[src/rtl/cu_pkg.sv]
// Shared types for the vector issue control unit: control word, opcodes, FSM states.
package cu_pkg;

    typedef struct packed {
        logic       PCSrc;
        logic       RegWrite;
        logic       RegWriteV;
        logic       MemtoReg;
        logic       MemWrite;
        logic       MemSrc;
        logic       Branch;
        logic       ALUSrc;
        logic [2:0] ALUControl;
        logic [1:0] ImmSrc;
    } cu_ctrl_t;

    localparam logic [5:0] OP_RALU = 6'b000000;
    localparam logic [5:0] OP_VALU = 6'b100000;
    localparam logic [5:0] OP_ADDI = 6'b001000;
    localparam logic [5:0] OP_LD   = 6'b011001;
    localparam logic [5:0] OP_ST   = 6'b011000;
    localparam logic [5:0] OP_VLD  = 6'b111001;
    localparam logic [5:0] OP_VST  = 6'b111000;
    localparam logic [5:0] OP_BEQ  = 6'b001100;
    localparam logic [5:0] OP_BGT  = 6'b001101;
    localparam logic [5:0] OP_JUMP = 6'b000100;

    typedef enum logic [1:0] {
        IDLE   = 2'd0,
        SCALAR = 2'd1,
        VECTOR = 2'd2
    } cu_state_e;

endpackage

[src/rtl/cu_decoder.sv]
// Combinational opcode/function decode into the control word, illegal flag and vector class.
module cu_decoder
    import cu_pkg::*;
(
    input  logic [5:0] opcode_i,
    input  logic [2:0] func_i,
    output cu_ctrl_t   ctrl_o,
    output logic       illegal_o,
    output logic       is_vector_o
);

    always_comb begin
        ctrl_o    = '0;
        illegal_o = 1'b0;
        case (opcode_i)
            OP_RALU: begin
                ctrl_o.RegWrite   = 1'b1;
                ctrl_o.ALUControl = func_i;
            end
            OP_VALU: begin
                ctrl_o.RegWriteV  = 1'b1;
                ctrl_o.ALUControl = func_i;
            end
            OP_ADDI: begin
                ctrl_o.RegWrite = 1'b1;
                ctrl_o.ALUSrc   = 1'b1;
            end
            OP_LD: begin
                ctrl_o.RegWrite = 1'b1;
                ctrl_o.MemtoReg = 1'b1;
                ctrl_o.ALUSrc   = 1'b1;
            end
            OP_ST: begin
                ctrl_o.MemWrite = 1'b1;
                ctrl_o.ALUSrc   = 1'b1;
            end
            OP_VLD: begin
                ctrl_o.RegWriteV = 1'b1;
                ctrl_o.MemtoReg  = 1'b1;
                ctrl_o.ALUSrc    = 1'b1;
            end
            OP_VST: begin
                ctrl_o.MemWrite = 1'b1;
                ctrl_o.MemSrc   = 1'b1;
                ctrl_o.ALUSrc   = 1'b1;
            end
            OP_BEQ, OP_BGT: begin
                ctrl_o.Branch     = 1'b1;
                ctrl_o.ALUControl = 3'b001;
            end
            OP_JUMP: begin
                ctrl_o.Branch = 1'b1;
                ctrl_o.PCSrc  = 1'b1;
            end
            default: illegal_o = 1'b1;
        endcase
    end

    // Illegal opcodes always issue as a single scalar beat.
    assign is_vector_o = opcode_i[5] && !illegal_o;

endmodule

[src/rtl/vec_issue_control_unit.sv]
// Multi-beat issue stage: registers the decoded control word and emits vector beats with lane masks.
// Optional CU_PERF_COUNTERS_EN adds saturating InstrCount/StallCount outputs.
module vec_issue_control_unit
    import cu_pkg::*;
#(
    parameter int unsigned NUM_LANES      = 16,
    parameter int unsigned LANES_PER_BEAT = 4
) (
    input  logic                 clk,
    input  logic                 rst,
    input  logic                 InValid,
    output logic                 InReady,
    input  logic [5:0]           Opcode,
    input  logic [2:0]           Func,
    input  logic [4:0]           Rd,
    input  logic                 Flush,
    input  logic                 OutReady,
    output logic                 OutValid,
    output cu_ctrl_t             Ctrl,
    output logic [4:0]           RdOut,
    output logic [NUM_LANES-1:0] LaneMask,
    output logic [((NUM_LANES/LANES_PER_BEAT) > 1 ? $clog2(NUM_LANES/LANES_PER_BEAT) : 1)-1:0] BeatIdx,
    output logic                 LastBeat,
    output logic                 Illegal,
    output logic                 Busy
`ifdef CU_PERF_COUNTERS_EN
    ,
    output logic [31:0]          InstrCount,
    output logic [31:0]          StallCount
`endif
);

    localparam int unsigned BEATS = NUM_LANES / LANES_PER_BEAT;
    localparam int unsigned BW    = (BEATS > 1) ? $clog2(BEATS) : 1;

    cu_state_e            state_q;
    cu_ctrl_t             ctrl_q;
    logic [4:0]           rd_q;
    logic [NUM_LANES-1:0] mask_q;
    logic [BW-1:0]        beat_q;
    logic [BW-1:0]        beat_d;
    logic                 last_q;
    logic                 illegal_q;
    logic                 valid_q;
    logic                 busy_q;

    cu_ctrl_t dec_ctrl;
    logic     dec_illegal;
    logic     dec_is_vector;
    logic     accept;
    logic     fire;

    cu_decoder u_decoder (
        .opcode_i    (Opcode),
        .func_i      (Func),
        .ctrl_o      (dec_ctrl),
        .illegal_o   (dec_illegal),
        .is_vector_o (dec_is_vector)
    );

    function automatic logic [NUM_LANES-1:0] beat_mask(input logic [BW-1:0] b);
        logic [NUM_LANES-1:0] base;
        base                     = '0;
        base[LANES_PER_BEAT-1:0] = '1;
        return base << (32'(b) * LANES_PER_BEAT);
    endfunction

    assign fire    = valid_q && OutReady;
    assign InReady = !Flush && ((state_q == IDLE) || (fire && last_q));
    assign accept  = InValid && InReady;
    assign beat_d  = beat_q + BW'(1);

    // Flush outranks every handshake; accept also covers the no-bubble reload on the last beat.
    always_ff @(posedge clk or posedge rst) begin
        if (rst) begin
            state_q   <= IDLE;
            ctrl_q    <= '0;
            rd_q      <= '0;
            mask_q    <= '0;
            beat_q    <= '0;
            last_q    <= 1'b0;
            illegal_q <= 1'b0;
            valid_q   <= 1'b0;
            busy_q    <= 1'b0;
        end else if (Flush || (fire && last_q && !accept)) begin
            state_q   <= IDLE;
            ctrl_q    <= '0;
            rd_q      <= '0;
            mask_q    <= '0;
            beat_q    <= '0;
            last_q    <= 1'b0;
            illegal_q <= 1'b0;
            valid_q   <= 1'b0;
            busy_q    <= 1'b0;
        end else if (accept) begin
            state_q   <= dec_is_vector ? VECTOR : SCALAR;
            ctrl_q    <= dec_ctrl;
            rd_q      <= Rd;
            mask_q    <= dec_is_vector ? beat_mask('0) : '0;
            beat_q    <= '0;
            last_q    <= dec_is_vector ? (BEATS == 1) : 1'b1;
            illegal_q <= dec_illegal;
            valid_q   <= 1'b1;
            busy_q    <= 1'b1;
        end else if (fire && state_q == VECTOR) begin
            beat_q <= beat_d;
            mask_q <= beat_mask(beat_d);
            last_q <= (beat_d == BW'(BEATS - 1));
        end
    end

    assign OutValid = valid_q;
    assign Ctrl     = ctrl_q;
    assign RdOut    = rd_q;
    assign LaneMask = mask_q;
    assign BeatIdx  = beat_q;
    assign LastBeat = last_q;
    assign Illegal  = illegal_q;
    assign Busy     = busy_q;

`ifdef CU_PERF_COUNTERS_EN
    logic [31:0] instr_cnt_q;
    logic [31:0] stall_cnt_q;

    // Saturating counters, deliberately blind to Flush.
    always_ff @(posedge clk or posedge rst) begin
        if (rst) begin
            instr_cnt_q <= '0;
            stall_cnt_q <= '0;
        end else begin
            if (accept && instr_cnt_q != '1)
                instr_cnt_q <= instr_cnt_q + 32'd1;
            if (valid_q && !OutReady && stall_cnt_q != '1)
                stall_cnt_q <= stall_cnt_q + 32'd1;
        end
    end

    assign InstrCount = instr_cnt_q;
    assign StallCount = stall_cnt_q;
`endif

endmodule

[config.mk]
export PLATFORM = ihp-sg13g2
export DESIGN_NAME = vec_issue_control_unit
export DESIGN_NICKNAME = d
export VERILOG_FILES = /design/src/rtl/cu_pkg.sv /design/src/rtl/cu_decoder.sv /design/src/rtl/vec_issue_control_unit.sv
export SDC_FILE = /design/constraint.sdc
export NUM_CORES = 1
export LEC_CHECK = 0
export BUFFER_PORTS_ARGS = -buffer_cell sg13g2_buf_2
export CAP_MARGIN = 20
export CORE_MARGIN = 20
export CORE_UTILIZATION = 50
export CTS_CLUSTER_SIZE = 5
export DETAILED_ROUTE_END_ITERATION = 12
export GPL_ROUTABILITY_DRIVEN = 0
export HOLD_SLACK_MARGIN = 0.05
export PLACE_DENSITY = 0.91
export SKIP_CTS_REPAIR_TIMING = 1
export SLEW_MARGIN = 0
export SYNTH_ARGS = -nofsm -noshare
export SYNTH_HDL_FRONTEND = slang
export SYNTH_HIERARCHICAL = 1
export SYNTH_SLANG_ARGS = --single-unit
[constraint.sdc]
create_clock -name clk -period 1 [get_ports clk]
set_input_delay 0.2 -clock clk [delete_from_list [all_inputs] [get_ports clk]]
set_output_delay 0.2 -clock clk [all_outputs]
set_load 0.01 [all_outputs]
==> results of run 1 <==
-- flip-flops by register name, indices dropped and copies added (netlist names) --
register / cells
Ctrl: 13
RdOut: 5
LaneMask: 4
BeatIdx: 2
state_q: 2
Busy: 1
Illegal: 1
LastBeat: 1
-- worst max-delay path, cell delays in order (launching register included) --
cell	delay, ns
dfrbpq_2	0.21
nand3_1	0.10
buf_2	0.10
a21oi_2	0.06
buf_2	0.09
-- logic make-up (layout without fill, tap and decap cells) --
logic type | count (synthesis) | after routing | synth area share, %
AOI/OAI and AO/OA | 41 | 41 | 15.4
xor gates and xnor gates | 1 | 1 | 0.529
buffers and inverters | 51 | 126 | 15.3
DFF | 29 | 29 | 51.8
muxes | 2 | 2 | 1.32
other | 1 | 2 | 0.265
and+or+nand+nor | 45 | 45 | 15.4
-- Yosys cell counts, types with 4 or more instances --
| cell type | count | area share [%] |
|---|---|---|
| inv_1 | 28 | 5.6 |
| a21oi_1 | 11 | 3.6 |
| and2_1 | 5 | 1.7 |
| nor2_1 | 8 | 2.1 |
| buf_1 | 16 | 4.2 |
| dfrbpq_1 | 29 | 52 |
| a22oi_1 | 20 | 7.9 |
| buf_8 | 6 | 5.2 |
| o21ai_1 | 7 | 2.3 |
| nor4_1 | 6 | 2.4 |
| nand2b_1 | 4 | 1.3 |
| nand2_1 | 8 | 2.1 |
-- cell type report --
type / instances / area share (%)
Clock inverter: 3 / 0.473
Tie cell: 2 / 0.420
Multi-Input combinational cell: 89 / 26.2
Inverter: 28 / 4.41
Clock buffer: 9 / 3.78
Timing Repair Buffer: 86 / 23.4
Sequential cell: 29 / 41.3
-- final timing paths --
check	end	slack, ns	cells after the start
worst max-delay path	InReady	0.03	4
min in group asynchronous	Ctrl[6]$_DFFE_PP0P_	0.28	2
worst min-delay path	state_q[1]$_DFFE_PP0P_	0.16	2
worst max register to register	Ctrl[3]$_DFFE_PP0P_	0.05	6
worst min register to register	RdOut[0]$_DFFE_PP0P_	0.30	2
max in group asynchronous	RdOut[2]$_DFFE_PP0P_	0.45	3
-- routing by layer --
layer   wire (um)  vias up  global-route usage, %
Metal3       2330       49                   9.00
Metal2       3190      626                   17.7
Metal1          -      728                      -
Metal5         14        -                      0
Metal4        235        4                      0
-- where the power goes --
group | switching, uW | internal [uW] | total [uW]
sequential | 20.6 | 1630 | 1650
clock | 263 | 337 | 600
combinational | 137 | 118 | 254
-- stage by stage --
stage	total power (uW)	setup slack, ns	setup TNS (ns)
finish	2500	0.0299	0
global route	2590	-0.0359	-0.0567
CTS	2490	-0.119	-0.119
detailed placement	1890	-0.0160	-0.0614
global placement	1890	0.0215	0
floorplan	1800	0.0911	0
==> impl_metrics.env, run 1 <==
export IMPL_cts_root_buf="buf_4"
export IMPL_cts_tree="done"
export IMPL_areaGrowthSynthToFinish_pct=25.9
export IMPL_finish_utilization_pct=69.1
export IMPL_vias_per_cell=5.72
export IMPL_worstPathArrival_ns=0.77
export IMPL_antenna_found_initial=0
export IMPL_cts_made_buffers=9
export IMPL_worstHoldPathType="primary input to flop"
export IMPL_h_tree_depth=3
export IMPL_critPathLaunchType="flop"
export IMPL_max_vdd_ir_drop_uv=4700
export IMPL_dp_cells=227
export IMPL_cts_clk_slew_worst_paths_ns=0.04
export IMPL_cp_required_ns=0.80
export IMPL_cp_max_fo=5
export IMPL_outcome="completed"
export IMPL_powerDensity_mw_per_mm2=725
export IMPL_post_route_period_util_pct=97.0
export IMPL_hpwl_mm=4.69
export IMPL_fillCellCount=237
export IMPL_start_util_pct=54.9
export IMPL_rows=18
export IMPL_final_cell_mix="63 x buf_2, 31 x inv_1, 26 x dfrbpq_1, 20 x a22oi_1, 17 x buf_1"
export IMPL_worstHoldStart="Flush"
export IMPL_clkSinkCount=29
export IMPL_n_antenna_cell=0
export IMPL_clkLatencyLatePin_ns=0.21
export IMPL_netlist_area_sq_mm=0.00274
export IMPL_clockBufferDepth=2
export IMPL_core_region_area_sq_mm=0.00500
export IMPL_overflow=0
export IMPL_grt_pass1_wl_mm=8.68
export IMPL_ys_seq_area_share_pct=51.8
export IMPL_vias=1407
export IMPL_drc_errors=0
export IMPL_grt_usage_pct=6.39
export IMPL_ys_types=27
export IMPL_die_w_um=114
export IMPL_final_common_cell="buf_2"
export IMPL_timing_final_hold_violations=0
export IMPL_maxCapViolCount=0
export IMPL_taps=0
export IMPL_finalCriticalPeriod_ns=0.970
export IMPL_max_freq_mhz=1030
export IMPL_reg2reg_from="Busy$_DFFE_PP0P_"
export IMPL_drt_iter0_markers=123
export IMPL_instances_no_fill=246
export IMPL_die_area_sq_mm=0.0130
export IMPL_stdcell_area_sq_mm=0.00345
export IMPL_port_buffers=59
export IMPL_finClkSkew_ns=0.00405
export IMPL_avgSynthCellArea_sq_um=16.1
export IMPL_drv_fanout=0
export IMPL_grt_pass1_vias=1303
export IMPL_cp_end_kind="output pin"
export IMPL_regArea_sq_mm=0.00143
export IMPL_worst_slew_pin_slew_ns=0.223
export IMPL_p_leak_uw=0.120
export IMPL_slew_headroom_pct=91.1
export IMPL_ys_seq_elements=29
export IMPL_setup_viol=0
export IMPL_io_pins=60
export IMPL_multi_input_area_sq_um=904
export IMPL_crit_type="flop to output pin"
export IMPL_wirelength_mm=5.77
export IMPL_fin_hold_ws_ns=0.160
export IMPL_yosys_warnings=4
export IMPL_final_antenna_net_count=0
export IMPL_grt_max_degree=9
export IMPL_maxSlewViolCount=0
export IMPL_detail_route_wl_per_cell_um=23.5
export IMPL_synth_flop_cell="dfrbpq_1"
export IMPL_crit_start="Busy$_DFFE_PP0P_"
export IMPL_dr_pass1_iters=4
export IMPL_rsz0062_at_grt="true"
export IMPL_drive_gt1_share_pct=35.8
export IMPL_chipHeight_um=114
export IMPL_syn_inst=170
export IMPL_place_area_sq_mm=0.00321
export IMPL_fin_nets=264
Note: power is estimated with default switching activity, not from simulation.
==> inputs of run 2 (changes only) <==
Settings changed: ABC_AREA set to 1.
==> impl_metrics.env, run 2 <==
export IMPL_pre_cts_slack_ns=-0.0858
export IMPL_netlist_area_sq_mm=0.00270
export IMPL_wirelength_mm=6.59
export IMPL_fillCellCount=215
export IMPL_timing_final_hold_violations=0
export IMPL_grtUsagemetal4_pct=0
export IMPL_stdcell_area_sq_mm=0.00368
export IMPL_yosys_warnings=4
export IMPL_synth_area_leaders="dfrbpq_1 53%, nand2_1 10%, o21ai_1 10%, inv_1 6.0%, buf_1 4.6%"
export IMPL_fin_ws_ns=-0.0885
export IMPL_ys_seq_elements=29
export IMPL_drt_iter0_markers=119
export IMPL_maxSlewViolCount=0
export IMPL_final_cell_mix="66 x buf_2, 33 x inv_1, 31 x o21ai_1, 30 x nand2_1, 27 x dfrbpq_1"
export IMPL_clkLatencyLatePin_ns=0.21
export IMPL_cts_tree="done"
export IMPL_grt_max_degree=9
export IMPL_overflow=0
export IMPL_pwr_share_seq_pct=63.7
export IMPL_avgSynthCellArea_sq_um=14.1
export IMPL_reg2reg_from="LastBeat$_DFFE_PP0P_"
export IMPL_violations="setup timing"
export IMPL_ys_seq_area_share_pct=52.6
export IMPL_synth_top_cell_area_share_pct=52.6
export IMPL_ys_types=20
export IMPL_vias=1547
export IMPL_yosys_top_cells_count="39 x nand2_1, 31 x o21ai_1, 30 x inv_1"
export IMPL_syn_inst=191
export IMPL_r2r_cells=6
export IMPL_finClkSkew_ns=0.00274
export IMPL_n_antenna_cell=0
export IMPL_use_metal3_pct=9.89
export IMPL_cp_max_fo=6
export IMPL_cts_root_buf="buf_4"
export IMPL_hpwl_mm=4.83
export IMPL_final_common_cell="buf_2"
export IMPL_final_antenna_net_count=0
export IMPL_grt_pass1_wl_mm=9.13
export IMPL_worstHoldPathType="primary input to flop"
export IMPL_rsz0062_at_grt="true"
export IMPL_fin_nets=300
export IMPL_cp_end_kind="flop"
export IMPL_post_route_period_util_pct=109
export IMPL_p_comb_share_pct=13.2
export IMPL_drive_gt1_share_pct=39.0
export IMPL_worst_slew_pin_slew_ns=0.216
export IMPL_crit_start="LastBeat$_DFFE_PP0P_"
export IMPL_max_vdd_ir_drop_uv=7410
export IMPL_rrSetupSlack_ns=-0.09
export IMPL_yosys_area_top_type="dfrbpq_1"
export IMPL_die_area_sq_mm=0.0129
export IMPL_r2r_end="RdOut[4]$_DFFE_PP0P_"
export IMPL_p_leak_uw=0.110
export IMPL_p_sw_uw=483
export IMPL_io_pins=60
export IMPL_synth_flop_cell="dfrbpq_1"
export IMPL_cp_required_ns=1.08
export IMPL_worstPathArrival_ns=1.17
export IMPL_largest_reg_flops=13
export IMPL_areaGrowthSynthToFinish_pct=36.3
export IMPL_clkSinkCount=29
export IMPL_hold_path_depth=3
export IMPL_antenna_found_initial=0
export IMPL_rows=18
export IMPL_powerDensity_mw_per_mm2=713
export IMPL_taps=0
export IMPL_worstHoldStart="Rd[2]"
export IMPL_drc_errors=0
export IMPL_cts_made_buffers=9
export IMPL_place_area_sq_mm=0.00337
export IMPL_synth_most_common_cell="nand2_1"
export IMPL_core_region_area_sq_mm=0.00496
export IMPL_maxCapViolCount=0
export IMPL_crit_type="flop to flop"
export IMPL_critPathLaunchType="flop"
export IMPL_holdPathEnd="RdOut[2]$_DFFE_PP0P_"
export IMPL_drv_fanout=0
export IMPL_port_buffers=59
export IMPL_chipHeight_um=114
export IMPL_use_metal2_pct=17.8
export IMPL_clockBufferDepth=2
export IMPL_setup_viol=29
export IMPL_slew_headroom_pct=91.4
export IMPL_clockPowerShare_pct=23.1
export IMPL_outcome="complete, but fails checks"
export IMPL_h_tree_depth=3
export IMPL_cts_clk_slew_worst_paths_ns=0.04
export IMPL_switching_share_pct=18.4
export IMPL_dr_pass1_iters=4
export IMPL_grt_usage_pct=6.67
export IMPL_start_util_pct=54.4
export IMPL_grt_busiest_layer="Metal2"
export IMPL_detail_route_wl_per_cell_um=23.4
export IMPL_p_int_uw=2140
export IMPL_die_w_um=114
export IMPL_grt_pass1_vias=1407
export IMPL_vias_per_cell=5.49
export IMPL_finalCriticalPeriod_ns=1.09
export IMPL_max_freq_mhz=919
[run 2: cell types whose count changed after synthesis, moves of 9 or more]
| cell | change |
|---|---|
| nand2_1 | +31 |
| o21ai_1 | +24 |
| a22oi_1 | -20 |
| a21oi_1 | -9 |
[run 2: how the worst max path moves through the flow]
stage / to / slack (ns) / cells after the start
global placement: RdOut[2]$_DFFE_PP0P_ / -0.03 / 7
CTS: InReady / -0.07 / 4
floorplan: BeatIdx[0]$_DFFE_PP0P_ / 0.09 / 1
finish: RdOut[4]$_DFFE_PP0P_ / -0.09 / 6
global route: Ctrl[7]$_DFFE_PP0P_ / -0.15 / 6
detailed placement: Ctrl[7]$_DFFE_PP0P_ / -0.09 / 7
[run 2: through the flow]
stage / hold slack [ns] / setup TNS [ns] / util, % / power [uW] / instances
4_1_cts: 0.149 / -0.450 / 70.8 / 2580 / 276
2_1_floorplan: 0.286 / 0 / - / 1820 / 192
3_5_place_dp: 0.280 / -1.28 / 67.9 / 1970 / 264
3_3_place_gp: 0.278 / -0.443 / 67.9 / 1960 / 264
5_1_grt: 0.140 / -3.08 / 74.2 / 2720 / 282
6_report: 0.159 / -0.995 / 74.2 / 2630 / 282
[run 2: per-layer routing]
layer,share of wire [%],wire length [um],up-vias
Metal1,-,-,780
Metal4,4.9,324,0
Metal5,0,0,-
Metal3,41,2720,62
Metal2,54,3550,705
[run 2: power by group through the flow]
stage                     Combinational [uW]  Clock [uW]  Sequential, uW
after floorplan                          132           0            1690
after global placement                   280           0            1680
after detailed placement                 289           0            1690
after CTS                                290         617            1670
after global routing                     376         673            1680
final                                    346         608            1670
[run 2: final cells by class]
type                            instances  area (sq um)  share of cell area, %
Clock buffer                            9           131                   3.55
Clock inverter                          3          16.3                  0.443
Inverter                               36           210                   5.71
Multi-Input combinational cell        105           942                   25.6
Sequential cell                        29          1420                   38.7
Tie cell                                2          14.5                  0.394
Timing Repair Buffer                   98           945                   25.7
[run 2: kinds of logic (layout without fill, tap and decap cells)]
group	Yosys count	after routing	synth area share (%)
AOI/OAI and AO/OA	33	33	11.1
buffers and inverters	56	146	13.8
other	1	2	0.269
DFF	29	29	52.6
and+or+nand+nor	72	72	22.2
[run 2: critical path: stages, from the launching register on]
cell	delay [ns]
dfrbpq_2	0.19
nand3_1	0.12
nand2_1	0.07
nand3_1	0.18
buf_2	0.16
buf_1	0.12
o21ai_1	0.11
